File: src/rtl/enums_pkg.sv
// Shared enums and helpers for the core memory bus.
// Holds access sizes, bus FSM states and the misalignment rule.
package enums_pkg;

  typedef enum logic [2:0] {
    BYTE  = 3'd0,
    HALF  = 3'd1,
    WORD  = 3'd2,
    BYTEU = 3'd4,
    HALFU = 3'd5
  } mem_size_t;

  typedef enum logic [1:0] {
    IDLE = 2'd0,
    WAIT = 2'd1,
    RESP = 2'd2
  } mem_bus_state_t;

  function automatic logic misaligned(
    input mem_size_t  size,
    input logic [1:0] off
  );
    logic m;
    m = 1'b0;
    case (size)
      HALF, HALFU: m = off[0];
      WORD:        m = |off;
      default:     m = 1'b0;
    endcase
    return m;
  endfunction

endpackage

File: src/rtl/mem_lane_align.sv
// Byte-lane steering for stores and alignment/extension for loads.
// Purely combinational so cache and DMA blocks can share it.
module mem_lane_align
  import enums_pkg::*;
(
  input  logic [1:0]  offset,
  input  mem_size_t   size,
  input  logic [31:0] store_data,
  output logic [31:0] lane_data,
  output logic [3:0]  byte_en,
  input  logic [31:0] load_word,
  output logic [31:0] load_data
);

  logic [31:0] shifted;

  // steer store lanes, pick strobes, align and extend the load word
  always_comb begin
    lane_data = store_data << {offset, 3'b000};
    shifted   = load_word >> {offset, 3'b000};
    byte_en   = 4'b1111;
    load_data = shifted;
    case (size)
      BYTE: begin
        byte_en   = 4'b0001 << offset;
        load_data = {{24{shifted[7]}}, shifted[7:0]};
      end
      BYTEU: begin
        byte_en   = 4'b0001 << offset;
        load_data = {24'h0, shifted[7:0]};
      end
      HALF: begin
        byte_en   = 4'b0011 << offset;
        load_data = {{16{shifted[15]}}, shifted[15:0]};
      end
      HALFU: begin
        byte_en   = 4'b0011 << offset;
        load_data = {16'h0, shifted[15:0]};
      end
      default: begin
        byte_en   = 4'b1111;
        load_data = shifted;
      end
    endcase
  end

endmodule

File: src/rtl/mem_interconnect.sv
// Registered, handshaked core-to-peripheral bus with ack/error.
// Optional WAIT timeout enabled by defining MEM_BUS_TIMEOUT_EN.
module mem_interconnect
  import enums_pkg::*;
#(
  parameter int NUM_PERIPHERALS = 4,
  parameter int TIMEOUT_CYCLES  = 16
) (
  input  logic                            clk,
  input  logic                            rst_n,
  input  logic [31:0]                     address,
  input  mem_size_t                       size,
  input  logic                            read_enable,
  input  logic                            write_enable,
  input  logic [31:0]                     write_data,
  output logic [31:0]                     read_data,
  output logic                            ack,
  output logic                            bus_error,
  output logic [31:0]                     per_address,
  output logic [31:0]                     per_write_data,
  output logic [3:0]                      per_byte_en,
  output logic [NUM_PERIPHERALS-1:0]      read_enables,
  output logic [NUM_PERIPHERALS-1:0]      write_enables,
  input  logic [NUM_PERIPHERALS-1:0][31:0] read_datas,
  input  logic [NUM_PERIPHERALS-1:0]      ready_ins
);

  localparam int NP = NUM_PERIPHERALS;
  localparam int SW = $clog2(NP);

  mem_bus_state_t state_q, state_d;

  logic [SW-1:0] sel, sel_q;
  logic [NP-1:0] hot;
  logic          rd_q, req, err_req, rdy;
  logic [31:0]   lane_data, load_data;
  logic [3:0]    lane_be;
  logic          expired, drop;

  assign sel     = address[31 -: SW];
  assign hot     = {{(NP-1){1'b0}}, 1'b1} << sel;
  assign req     = read_enable | write_enable;
  assign err_req = (read_enable & write_enable) |
                   misaligned(size, address[1:0]);
  assign rdy     = ready_ins[sel_q];

  mem_lane_align u_align (
    .offset     (address[1:0]),
    .size       (size),
    .store_data (write_data),
    .lane_data  (lane_data),
    .byte_en    (lane_be),
    .load_word  (read_datas[sel_q]),
    .load_data  (load_data)
  );

`ifdef MEM_BUS_TIMEOUT_EN
  localparam int CW = $clog2(TIMEOUT_CYCLES + 1);
  localparam logic [CW-1:0] TO_MAX  = CW'(TIMEOUT_CYCLES);
  localparam logic [CW-1:0] TO_LAST = CW'(TIMEOUT_CYCLES - 1);

  logic [CW-1:0] cnt_q;

  assign expired = (cnt_q == TO_MAX);
  assign drop    = (cnt_q == TO_LAST);

  // count WAIT cycles; strobes drop after the last one, error one cycle later
  always_ff @(posedge clk or negedge rst_n) begin
    if (!rst_n)
      cnt_q <= '0;
    else if (state_q != WAIT)
      cnt_q <= '0;
    else if (!expired)
      cnt_q <= cnt_q + 1'b1;
  end
`else
  assign expired = 1'b0;
  assign drop    = 1'b0;
`endif

  // state register
  always_ff @(posedge clk or negedge rst_n) begin
    if (!rst_n) state_q <= IDLE;
    else        state_q <= state_d;
  end

  // next-state decode
  always_comb begin
    state_d = state_q;
    unique case (state_q)
      IDLE: if (req) state_d = err_req ? RESP : WAIT;
      WAIT: if (rdy || expired) state_d = RESP;
      RESP: state_d = IDLE;
      default: state_d = IDLE;
    endcase
  end

  // completion pulse
  always_comb begin
    ack = (state_q == RESP);
  end

  // peripheral-side registers and response capture
  always_ff @(posedge clk or negedge rst_n) begin
    if (!rst_n) begin
      read_data      <= '0;
      bus_error      <= 1'b0;
      per_address    <= '0;
      per_write_data <= '0;
      per_byte_en    <= '0;
      read_enables   <= '0;
      write_enables  <= '0;
      sel_q          <= '0;
      rd_q           <= 1'b0;
    end else begin
      unique case (state_q)
        IDLE: begin
          if (req && err_req) begin
            bus_error <= 1'b1;
          end else if (req) begin
            per_address    <= {{SW{1'b0}}, address[31-SW:0]};
            per_write_data <= lane_data;
            per_byte_en    <= lane_be;
            read_enables   <= read_enable ? hot : '0;
            write_enables  <= write_enable ? hot : '0;
            sel_q          <= sel;
            rd_q           <= read_enable;
          end
        end
        WAIT: begin
          if (rdy) begin
            read_enables  <= '0;
            write_enables <= '0;
            if (rd_q) read_data <= load_data;
          end else if (expired) begin
            bus_error     <= 1'b1;
            read_enables  <= '0;
            write_enables <= '0;
          end else if (drop) begin
            read_enables  <= '0;
            write_enables <= '0;
          end
        end
        RESP: begin
          read_data <= '0;
          bus_error <= 1'b0;
        end
        default: begin
          read_data <= '0;
          bus_error <= 1'b0;
        end
      endcase
    end
  end

endmodule
File: config.mk
export PLATFORM = asap7
export DESIGN_NAME = mem_interconnect
export DESIGN_NICKNAME = d
export VERILOG_FILES = /design/src/rtl/enums_pkg.sv /design/src/rtl/mem_lane_align.sv /design/src/rtl/mem_interconnect.sv
export SDC_FILE = /design/constraint.sdc
export NUM_CORES = 1
export LEC_CHECK = 0
export BUFFER_PORTS_ARGS = -buffer_cell BUFx4_ASAP7_75t_R
export CELL_PAD_IN_SITES_DETAIL_PLACEMENT = 0
export CELL_PAD_IN_SITES_GLOBAL_PLACEMENT = 1
export CORE_MARGIN = 0.75
export CORE_UTILIZATION = 35
export CORNER = TC
export CTS_BUF_LIST = BUFx16f_ASAP7_75t_R
export DETAILED_ROUTE_END_ITERATION = 8
export PLACE_DENSITY = 0.78
export SETUP_SLACK_MARGIN = 30.0
export SKIP_CTS_REPAIR_TIMING = 1
export SKIP_LAST_GASP = 1
export SYNTH_ARGS = -nofsm -noshare
export SYNTH_HDL_FRONTEND = slang
export SYNTH_SLANG_ARGS = --single-unit
export TNS_END_PERCENT = 10
File: constraint.sdc
# times in ps, capacitances in fF
create_clock -name clk -period 380 [get_ports clk]
set_input_delay 38 -clock clk [delete_from_list [all_inputs] [get_ports clk]]
set_output_delay 38 -clock clk [all_outputs]
set_load 1 [all_outputs]
# Word-level counts from Yosys, hierarchy flattened

Index checks and enable logic that the tools add are counted.

Flip-flop bits (word level): 112
Logic and storage cells: 70
Bits of input ports: 203
Memories kept: 0
Output and inout bits: 110
Memory bits (read-only): 0
Memory bits (writable): 0
Bits in latches: 0

Shifts and indexed selects: 5
Reductions and logical operators: 12
Div/mod/pow operators: 0
Add/sub/neg operators: 0
Bitwise operators: 6
$mul: 0
Multiplexer cells: 25
$lt $le $gt $ge: 1
Equality and inequality tests: 11

Operators by type and width:

| operator            | count |
|---|---|
| $pmux 32 s4         | 1 |
| $mux 32             | 3 |
| $bmux 32 s2         | 1 |
| $pmux 32 s2         | 1 |
| $shl 32x5->32       | 1 |
| $shr 32x5->32       | 1 |
| $mux 4              | 7 |
| $pmux 4 s2          | 3 |
| $ne 2x2->1 const B  | 5 |
| $shl 1x2->4 const A | 2 |
| $eq 3x3->1 const B  | 2 |
| $mux 2              | 3 |
| $reduce_and 3->1    | 2 |
| $reduce_or 2->1     | 3 |
| $pmux 1 s2          | 2 |
| $pmux 2 s2          | 1 |
| $reduce_and 2->1    | 2 |
| $reduce_and 4->1    | 1 |
| $shl 2x2->4 const A | 1 |
| $eq 3x1->1 const B  | 1 |
| $eq 3x2->1 const B  | 1 |
| $logic_not 3->1     | 1 |
| $lt 2x3->1 const B  | 1 |
| $not 1->1           | 3 |
| other kinds (9)     | 11 |

# Longest topological paths before layout

Gate-level depths: netlist of run 1.

Depth in word-level cells: 7
Depth in mapped cells: 9

# Hierarchy

Synthesis of run 1 repeated with hierarchy kept, for this count alone.

Cells, all modules: 985
Area total of the unflattened synthesis: 115.780 µm²

By module, submodules not included:

| module           | area each (µm²) | cells each | instances | sequential area each (µm²) |
|---|---|---|---|---|
| mem_interconnect | 93.851          | 747        | 1         | 42.457 |
| mem_lane_align   | 21.928          | 238        | 1         | 0.000 |

# Worst setup path after synthesis of run 1

OpenSTA, ideal clock, no wires.

Path kind: reg-to-reg
Start point: register sel_q[0]
End point: register read_enables[0]
Stages on the path, launching flop included: 8
Slack: 80.0 ps
Library setup time: 26.9 ps
Required time: 353.1 ps
Arrival time: 273.1 ps
Cells stage by stage: DFFASRHQNx1 > BUFx6f > BUFx3 > OA211x2 > OR3x1 > AO21x2 > OR4x1 > OAI21x1

Word-level cells in the longest chain between the ends: 4

RTL lines:

| what                              | line                    | text |
|---|---|---|
| from (decl)                       | mem_interconnect.sv:33  | `logic [SW-1:0] sel, sel_q;` |
| from (signal assigned)            | mem_interconnect.sv:126 | `sel_q <= sel;` |
| $bmux 1 s2                        | mem_interconnect.sv:45  | `assign rdy = ready_ins[sel_q];` |
| $mux 1 (implied by the code)      | mem_interconnect.sv:45  |  |
| $ne 2x2->1 (no source line)       | -                       |  |
| $reduce_and 4->1 (no source line) | -                       |  |
| to (signal assigned)              | mem_interconnect.sv:124 | `read_enables <= read_enable ? hot : '0;` |
| to (decl)                         | mem_interconnect.sv:22  | `output logic [NUM_PERIPHERALS-1:0] read_enables,` |

No other way between the ends. The select of a mux whose other input is x is not followed.
A chain may end at the register's enable or synchronous reset.

# Final worst setup path of run 1

Start point: register sel_q[1]
End point: register read_data[21]

Word-level cells in the longest chain between the ends: 7
Elaborated cells on any way between the ends: 11

RTL lines:

| what                          | line                    | text |
|---|---|---|
| $bmux 32 s2                   | mem_interconnect.sv:53  | `.load_word (read_datas[sel_q]),` |
| $mux 32 (implied by the code) | mem_interconnect.sv:53  |  |
| $shr 32x5->32                 | mem_lane_align.sv:20    | `shifted = load_word >> {offset, 3'b000};` |
| $pmux 32 s4                   | mem_lane_align.sv:23    | `case (size)` |
| $mux 32                       | mem_interconnect.sv:134 | `if (rd_q) read_data <= load_data;` |
| $mux 32                       | mem_interconnect.sv:131 | `if (rdy) begin` |
| $pmux 32 s2                   | mem_interconnect.sv:116 | `unique case (state_q)` |
| to (signal assigned)          | mem_interconnect.sv:134 |  |
| to (decl)                     | mem_interconnect.sv:16  | `output logic [31:0] read_data,` |

Parallel ways exist; a longest one is shown, timed or not. The select of a mux whose other input is x is not followed.

==> flow_summary_export.csv, run 1 <==
group,metric,value,unit
clock_tree,clk_latency,52,ps
placed_design,dp_hpwl,2.483,mm
floorplan,die_w,18.98,um
pwr,p_switching,0.0007889,W
route,routed_wl,3.154,mm
critical_path,rr_worst_depth,5,
logic_synthesis,yosys_warnings,1,
logic_synthesis,synthAdderAreaFrac,0,
clock_tree,cts_buffers,9,
layout,areaGrowthSynthToFinish,38.66,%
timing,hold_viol_final,0,
route,wl_m2,1.180,mm
logic_synthesis,yosysSeqAreaShare,0.3972,
floorplan,pin_count,313,
placed_design,port_buffers,310,
min_path,hold_path_class,"in -> async",
floorplan,rows,64,
global_routing,grt_pass1_vias,8813,
timing,relSlewSlack,0.4235,
route,wl_m4,398,um
pwr,pwr-share-seq,0.269,
timing,fin_setup_tns,0,ps
timing,final.setup_skew,6.403,ps
floorplan,die_y,18.98,um
logic_synthesis,postSynthCellCount,856,
logic_synthesis,syn_area_per_cell,0.1249,um^2
logic_synthesis,synth_seq_cells,112,
pwr,clkPwrFrac,0.149,
critical_path,cp_slowest_stage_delay,69,ps
clock_tree,cts.clk_slew.worst_paths,14,ps
critical_path,crit_chain,"BUFx6f -> OA211x2 -> NOR3x1 -> OA31x2 -> AO221x2",
critical_path,r2r_setup_slack,35,ps
critical_path,startpoint_type,"register",
logic_synthesis,synth-simple-area-share,0.1811,
route,drt_iter0_markers,333,
floorplan,die_area,360.1,um^2
clock_tree,cts_buffer_depth,2,
logic_synthesis,yosysUniqueCellTypes,39,
floorplan,start_util,0.3546,
route,ant_nets,0,
timing,fmax,2901,MHz
pwr,p_sw_frac,0.3609,
critical_path,critical_path_buf_inv_count,1,
timing,setup_viol,0,
layout,utilization,0.4917,
layout,final_common_cell,"BUFx4",
layout,layout_common_cells,"BUFx4, INVx1, DFFASRHQNx1, TIEHIx1, AO21x1",
global_routing,grt_pass1_wl,4.766,mm
route,route.m3.wl,1.382,mm
pwr,p_int,0.001397,W
timing,period_needed,344.8,ps
logic_synthesis,synth_comb_area_leader,"compound AO/OA/AOI/OAI gates",
timing,tightest_slew,184.5,ps
timing,fin_crit_sh,0.9072,
clock_tree,cts_tree,"done",
global_routing,grt_max_degree,59,
critical_path,cpLargestDelayFamily,"compound AO/OA/AOI/OAI gates",
layout,diodes,0,
critical_path,criticalPathCategory,"reg -> reg",
floorplan,core_area,301.4,um^2
route,vias,9512,
run,drv_cap,0,
critical_path,r2r-end,"read_data[21]$_DFFE_PN0P_",
run_status,status,"complete, no violations",
global_routing,track_usage,0.1050,
pwr,leakage,118.7,nW
critical_path,r2r-start,"sel_q[1]$_DFFE_PN0P_",
global_routing,globalRouteOverflowTotal,0,
pwr,power.density,14750,nW/um^2
pwr,vdd_drop_max,4049,uV
logic_synthesis,synth_xor_area_frac,0,
layout,final_nets,1450,
route,drc,0,
route,first_pass_iters,4,
clock_tree,root_buffer,"BUFx16f",
clock_tree,h-tree-depth,3,
clock_tree,cts.sinks,112,
logic_synthesis,synth_compound_area_frac,0.2968,
layout,final_layout_size_suffix_gt1_frac,0.4441,
pwr,p_comb_frac,0.582,
critical_path,crit_required,410,ps
logic_synthesis,synth_area,106.9,um^2
critical_path,critical-path-slowest-cell,"OA31x2",
route,vias_per_cell,6.893,
placed_design,place_congestion,0.5860,
route,wl_per_cell,2.286,um
critical_path,cp_data_arrival_time,374,ps
critical_path,end_kind,"register",
critical_path,crit_fanout,36,
timing,maxSlewViolCount,0,
timing,rsz0062_at_grt,"false",
[through the flow]
step           hold slack (ps)  instance area [um^2]  cells  setup slack, ps  power (W)
3_5_place_dp             56.98                 144.0   1362            38.63   0.001868
2_1_floorplan            16.84                 111.8    968            79.98   0.001470
6_report                 8.175                 148.2   1380            35.25   0.002186
3_3_place_gp             56.68                 144.0   1362            44.20   0.001862
5_1_grt                  10.38                 148.2   1380            32.52   0.002272
4_1_cts                  13.32                 148.0   1378            36.41   0.002191
[cells in the mapped netlist]
| library cell | count | share of area |
|---|---|---|
| TIELOx1 | 1 | 0.00041 |
| AND3x1 | 20 | 0.016 |
| OA21x2 | 20 | 0.019 |
| BUFx6f | 5 | 0.0068 |
| NAND2x1 | 52 | 0.043 |
| AND5x1 | 6 | 0.0065 |
| AO22x1 | 4 | 0.0049 |
| AND4x2 | 1 | 0.0011 |
| NAND2x2 | 1 | 0.0014 |
| NAND3x1 | 1 | 0.0015 |
| AO22x2 | 3 | 0.0041 |
| TIEHIx1 | 1 | 0.00041 |
| DFFASRHQNx1 | 112 | 0.40 |
| AO211x2 | 2 | 0.0044 |
| OR4x1 | 7 | 0.0067 |
| INVx1 | 179 | 0.073 |
| AO221x1 | 26 | 0.035 |
| BUFx3 | 10 | 0.0082 |
| AND4x1 | 2 | 0.0019 |
| BUFx12f | 1 | 0.0025 |
| NOR3x1 | 2 | 0.0030 |
| OR5x1 | 1 | 0.0011 |
| OR3x1 | 18 | 0.015 |
| OA211x2 | 59 | 0.064 |
| OAI21x1 | 33 | 0.036 |
| AO21x1 | 105 | 0.086 |
| AND2x2 | 70 | 0.057 |
| AO221x2 | 10 | 0.015 |
| OAI22x1 | 1 | 0.0014 |
| OR2x2 | 26 | 0.021 |
| NOR2x1 | 7 | 0.0057 |
| BUFx2 | 44 | 0.030 |
| AO32x1 | 2 | 0.0022 |
| AOI21x1 | 4 | 0.0044 |
| OA31x2 | 1 | 0.0020 |
| OA33x2 | 8 | 0.011 |
| BUFx4f | 2 | 0.0022 |
| AO21x2 | 7 | 0.0067 |
| INVx2 | 2 | 0.0011 |
[flip-flops by register name (all words and copies together) (netlist names)]
register	flops
per_write_data	32
read_enables	4
bus_error	1
rd_q	1
read_data	32
sel_q	2
per_address	30
per_byte_en	4
state_q	2
write_enables	4
[how the worst max path moves through the flow]
stage	cells past startpoint	end	slack (ps)	start
after floorplan	7	read_enables[0]$_DFFE_PN0P_	80	sel_q[0]$_DFFE_PN0P_
after global placement	5	read_data[30]$_DFFE_PN0P_	44	sel_q[1]$_DFFE_PN0P_
after detailed placement	7	read_data[21]$_DFFE_PN0P_	39	sel_q[0]$_DFFE_PN0P_
after CTS	7	read_data[21]$_DFFE_PN0P_	36	sel_q[0]$_DFFE_PN0P_
after global routing	5	read_data[17]$_DFFE_PN0P_	33	sel_q[1]$_DFFE_PN0P_
final	5	read_data[21]$_DFFE_PN0P_	35	sel_q[1]$_DFFE_PN0P_
[cell type report]
type,instances,area [um^2]
Tap cell,128,3.732
Tie cell,114,4.986
Clock buffer,9,2.887
Clock inverter,7,1.137
Inverter,181,7.946
Fill cell,1664,153.2
Multi-Input combinational cell,499,51.09
Timing Repair Buffer,330,33.97
Sequential cell,112,42.46
[worst reg2reg max path: cells and delay by family, from the launching register on]
| family | cells | stage delay [ps] |
|---|---|---|
| flops | 1 | 68 |
| buf+inv | 1 | 34 |
| simple gates | 1 | 53 |
| compound gates | 3 | 169 |
[power groups by stage]
stage	registers, W	clock network [W]	logic [W]
floorplan	0.000589	0	0.000881
global placement	0.000596	0	0.00127
detailed placement	0.000598	0	0.00127
CTS	0.000591	0.000326	0.00127
global route	0.000596	0.000339	0.00134
finish	0.000588	0.000325	0.00127
[cell families (layout without fill, tap and decap cells)]
group | after synthesis | in the layout
buffers and inverters | 243 | 527
other | 2 | 114
AOI/OAI and AO/OA | 285 | 285
and+or+nand+nor | 214 | 214
DFF | 112 | 112
[metal layers]
metal,vias to the layer above,part of all wire,global-route usage
M4,186,0.13,0.04242
M3,728,0.44,0.1918
M2,5067,0.37,0.2437
M7,-,0,0
M1,3531,-,-
M5,0,0.061,0.04022
M6,0,0,0
Note: power is estimated with default switching activity, not from simulation.
==> inputs of run 2 (changes only) <==
--- a/config.mk
+++ b/config.mk
@@ -18,3 +18,2 @@
 export SKIP_CTS_REPAIR_TIMING = 1
-export SKIP_LAST_GASP = 1
 export SYNTH_ARGS = -nofsm -noshare
==> constraint.sdc (replaced) <==
# times in ps, capacitances in fF
create_clock -name clk -period 380 [get_ports clk]
set_input_delay 76 -clock clk [delete_from_list [all_inputs] [get_ports clk]]
set_output_delay 76 -clock clk [all_outputs]
set_load 1 [all_outputs]
==> flow_summary_export.csv, run 2 (synthesized netlist as in run 1, its figures left out) <==
group,metric,value,unit
global_routing,globalRouteOverflowTotal,0,
global_routing,gr-usage-m2,0.2375,
timing,fmax,2948,MHz
critical_path,cp_slowest_stage_delay,69,ps
route,vias_per_cell,6.804,
layout,diodes,0,
critical_path,crit_required,413,ps
floorplan,die_w,18.98,um
clock_tree,h-tree-depth,3,
placed_design,place_inst,1365,
clock_tree,cts.sinks,112,
critical_path,crit_chain,"BUFx3 -> NAND2x1 -> OA211x2 -> OR3x1 -> AOI21x1 -> AND5x1 -> AO21x2",
critical_path,crit_start,"sel_q[0]$_DFFE_PN0P_",
critical_path,crit_fanout,13,
timing,period_needed,339.2,ps
global_routing,grt_pass1_wl,4.714,mm
route,first_pass_iters,4,
critical_path,r2r_setup_slack,41,ps
min_path,hold_path_class,"in -> async",
pwr,power.density,14820,nW/um^2
route,wl_per_cell,2.276,um
placed_design,dp_hpwl,2.443,mm
layout,final_nets,1452,
critical_path,startpoint_type,"register",
critical_path,cpLargestDelayFamily,"simple AND/OR/NAND/NOR gates",
timing,layout_setup_ws,40.77,ps
floorplan,rows,64,
critical_path,cp_data_arrival_time,372,ps
timing,rsz0062_at_grt,"false",
critical_path,criticalPathCategory,"reg -> reg",
global_routing,gr-usage-m3,0.1924,
run_status,status,"complete, no violations",
clock_tree,cts_buffers,9,
route,drc,0,
timing,final.setup_skew,6.298,ps
layout,largestRegisters,"per_write_data: 32 flops, read_data: 32 flops, per_address: 30 flops",
clock_tree,clk_latency,52,ps
timing,setup_viol,0,
placed_design,pre_cts_ws,23.93,ps
placed_design,place_congestion,0.5648,
floorplan,core_area,301.4,um^2
pwr,leakage,119.1,nW
floorplan,start_util,0.3546,
route,drt_iter0_markers,259,
timing,fin_crit_sh,0.8927,
timing,relSlewSlack,0.5318,
global_routing,grt_max_degree,72,
timing,hold_viol_final,0,
route,routed_wl,3.146,mm
layout,final_layout_size_suffix_gt1_frac,0.4458,
critical_path,r2r-start,"sel_q[0]$_DFFE_PN0P_",
pwr,vdd_drop_max,4841,uV
clock_tree,cts_tree,"done",
global_routing,grt_pass1_vias,8645,
floorplan,pin_count,313,
floorplan,die_area,360.1,um^2
critical_path,critical-path-slowest-cell,"DFFASRHQNx1",
layout,layout_common_cells,"BUFx4, INVx1, DFFASRHQNx1, TIEHIx1, AO21x1",
timing,tightest_slew,149.8,ps
global_routing,track_usage,0.1037,
timing,maxSlewViolCount,0,
route,vias,9403,
global_routing,busiest_layer,"M2",
placed_design,port_buffers,310,
floorplan,die_y,18.98,um
clock_tree,cts_buffer_depth,2,
layout,areaGrowthSynthToFinish,39.18,%
layout,layoutNonFillerInstCount,1382,
critical_path,end_kind,"register",
run,drv_cap,0,
clock_tree,cts.clk_slew.worst_paths,15,ps
clock_tree,root_buffer,"BUFx16f",
route,ant_nets,0,
timing,fin_setup_tns,0,ps
critical_path,critical_path_buf_inv_count,1,
layout,final_common_cell,"BUFx4",
global_routing,use_m4,0.04523,
[run 2: stage by stage]
step | cell area [um^2] | total power (W) | hold slack [ps] | utilization
6_report | 148.8 | 0.002205 | 40.60 | 0.4936
5_1_grt | 148.8 | 0.002291 | 43.82 | 0.4936
4_1_cts | 148.5 | 0.002204 | 47.03 | 0.4927
3_5_place_dp | 144.2 | 0.001870 | 56.39 | 0.4783
3_3_place_gp | 144.2 | 0.001867 | 56.46 | 0.4783
2_1_floorplan | 111.8 | 0.001470 | 54.75 | -
[run 2: report_power, final]
group / total, W / switching [W] / internal [W] / leakage (nW)
registers: 0.000588 / 0.0000524 / 0.000535 / 18.0
clock network: 0.000334 / 0.000156 / 0.000178 / 5.73
logic: 0.00128 / 0.000596 / 0.000686 / 95.3
[run 2: per-layer routing]
layer | vias up | routed length, um
M1 | 3536 | -
M2 | 4959 | 1148
M3 | 717 | 1428
M4 | 191 | 405
M5 | 0 | 163
M6 | 0 | 0
M7 | - | 0
[run 2: cell type report]
| class | instances | area, um^2 |
|---|---|---|
| repair buffers | 331 | 33.97 |
| clock buffers | 9 | 2.887 |
| tie cells | 114 | 4.986 |
| clock inverters | 7 | 1.458 |
| multi-input cells | 500 | 51.32 |
| fillers | 1653 | 152.6 |
| flip-flops and latches | 112 | 42.46 |
| well taps | 128 | 3.732 |
| inverters | 181 | 7.946 |
[run 2: final timing paths]
| kind | endpoint | cells after the start |
|---|---|---|
| setup / recovery | read_enables[2]$_DFFE_PN0P_ | 7 |
| hold / removal | read_data[14]$_DFFE_PN0P_ | 1 |
| setup reg to reg | read_enables[2]$_DFFE_PN0P_ | 7 |
| hold reg to reg | read_enables[0]$_DFFE_PN0P_ | 1 |
| max in group asynchronous | read_data[13]$_DFFE_PN0P_ | 2 |
| min in group clk | per_address[26]$_DFFE_PN0P_ | 2 |
==> inputs of run 3 (changes only) <==
Settings changed: HOLD_SLACK_MARGIN from default to 5.0, SKIP_LAST_GASP from default to 1.
Clock period 380 ps to 320 ps, I/O delays scaled along.
==> flow_summary_export.csv, run 3 (synthesized netlist as in run 1, its figures left out) <==
group,metric,value,unit
run_status,status,"complete, but fails checks",
run_status,violations,"negative setup slack",
critical_path,crit_required,349,ps
route,wl_m4,384,um
clock_tree,cts.clk_slew.worst_paths,15,ps
route,drt_iter0_markers,325,
critical_path,r2r_setup_slack,-2,ps
pwr,p_int,0.001758,W
layout,final_common_cell,"BUFx4",
critical_path,startpoint_type,"register",
route,routed_wl,3.214,mm
pwr,p_sw_frac,0.3565,
min_path,hold_path_class,"in -> async",
clock_tree,clk_latency,50,ps
pwr,p_switching,0.0009736,W
timing,fin_crit_sh,1.007,
floorplan,pin_count,313,
global_routing,globalRouteOverflowTotal,0,
timing,relSlewSlack,0.6805,
floorplan,start_util,0.3546,
critical_path,cp_data_arrival_time,351,ps
pwr,p_comb_frac,0.604,
route,drc,0,
global_routing,grt_max_degree,94,
placed_design,port_buffers,310,
timing,rsz0062_at_grt,"true",
floorplan,die_w,18.98,um
placed_design,dp_hpwl,2.466,mm
clock_tree,cts.sinks,112,
floorplan,rows,64,
run,drv_cap,0,
clock_tree,cts_buffer_depth,2,
pwr,power.density,17820,nW/um^2
timing,maxSlewViolCount,0,
pwr,pwr-share-seq,0.256,
floorplan,core_area,301.4,um^2
clock_tree,cts_tree,"done",
layout,diodes,0,
timing,period_needed,322.4,ps
layout,final_nets,1487,
floorplan,die_area,360.1,um^2
critical_path,rr_worst_depth,8,
layout,areaGrowthSynthToFinish,43.36,%
route,ant_nets,0,
route,route.m3.wl,1.476,mm
layout,layout_common_cells,"BUFx4, INVx1, DFFASRHQNx1, TIEHIx1, AO21x1",
route,vias,9616,
timing,final.setup_skew,4.597,ps
critical_path,crit_fanout,8,
clock_tree,cts_buffers,9,
layout,largestRegisters,"per_write_data: 32 flops, read_data: 32 flops, per_address: 30 flops",
route,first_pass_iters,4,
pwr,leakage,125.6,nW
critical_path,end_kind,"register",
timing,setup_viol,13,
pwr,vdd_drop_max,4806,uV
timing,layout_setup_ws,-2.393,ps
global_routing,track_usage,0.1036,
route,wl_m2,1.174,mm
route,vias_per_cell,6.791,
floorplan,die_y,18.98,um
clock_tree,root_buffer,"BUFx16f",
timing,fin_setup_tns,-14.18,ps
pwr,clkPwrFrac,0.140,
clock_tree,h-tree-depth,3,
placed_design,pre_cts_ws,-3.879,ps
timing,hold_viol_final,0,
global_routing,grt_pass1_vias,8661,
timing,tightest_slew,102.2,ps
global_routing,grt_pass1_wl,4.723,mm
route,wl_per_cell,2.270,um
placed_design,place_congestion,0.5710,
timing,fmax,3102,MHz
layout,final_layout_size_suffix_gt1_frac,0.4635,
critical_path,criticalPathCategory,"reg -> reg",
## run 3: cell type report
cell class | count | area, um^2
Clock buffer | 9 | 2.887
Clock inverter | 6 | 1.298
Fill cell | 1627 | 148.2
Inverter | 181 | 7.975
Multi-Input combinational cell | 501 | 51.67
Sequential cell | 112 | 42.46
Tap cell | 128 | 3.732
Tie cell | 114 | 4.986
Timing Repair Buffer | 365 | 38.23
## run 3: power groups by stage
stage	clock (W)	combinational, W	sequential [W]
2_1_floorplan	0	0.00105	0.000699
3_3_place_gp	0	0.00157	0.000703
3_5_place_dp	0	0.00158	0.000705
4_1_cts	0.000385	0.00158	0.000698
5_1_grt	0.000400	0.00173	0.000708
6_report	0.000381	0.00165	0.000699
## run 3: path summary, 6_finish.rpt
| check | start | endpoint |
|---|---|---|
| max | sel_q[0]$_DFFE_PN0P_ | read_data[30]$_DFFE_PN0P_ |
| min | rst_n | read_data[12]$_DFFE_PN0P_ |
| max reg2reg | sel_q[0]$_DFFE_PN0P_ | read_data[30]$_DFFE_PN0P_ |
| min reg2reg | write_enables[0]$_DFFE_PN0P_ | write_enables[0]$_DFFE_PN0P_ |
| max in group asynchronous | rst_n | per_address[28]$_DFFE_PN0P_ |
| min in group clk | address[18] | per_address[18]$_DFFE_PN0P_ |
## run 3: per-stage QoR
| step | util | cell area [um^2] | instances | hold slack, ps | total power (W) |
|---|---|---|---|---|---|
| 2_1_floorplan | - | 112.0 | 968 | 42.84 | 0.001747 |
| 3_3_place_gp | 0.4864 | 146.6 | 1385 | 56.99 | 0.002274 |
| 3_5_place_dp | 0.4864 | 146.6 | 1385 | 56.67 | 0.002280 |
| 4_1_cts | 0.5003 | 150.8 | 1400 | 29.13 | 0.002662 |
| 5_1_grt | 0.5084 | 153.2 | 1416 | 24.53 | 0.002834 |
| 6_report | 0.5084 | 153.2 | 1416 | 25.62 | 0.002731 |
## run 3: layer usage
layer	vias up	track usage	share of wire
M3	724	0.1924	0.46
M4	196	0.04036	0.12
M6	0	0	0
M5	0	0.03796	0.055
M7	-	0	0
M1	3609	-	-
M2	5087	0.2393	0.37
## run 3: worst max-delay path, stage by stage (launching register included)
cell and delay [ps]:
DFFASRHQNx1 63, BUFx6f 27, BUFx3 22, NAND2x1 8, OA211x2 39, OR3x1 37, AOI21x1 27, OA31x2 45
AO221x2 29
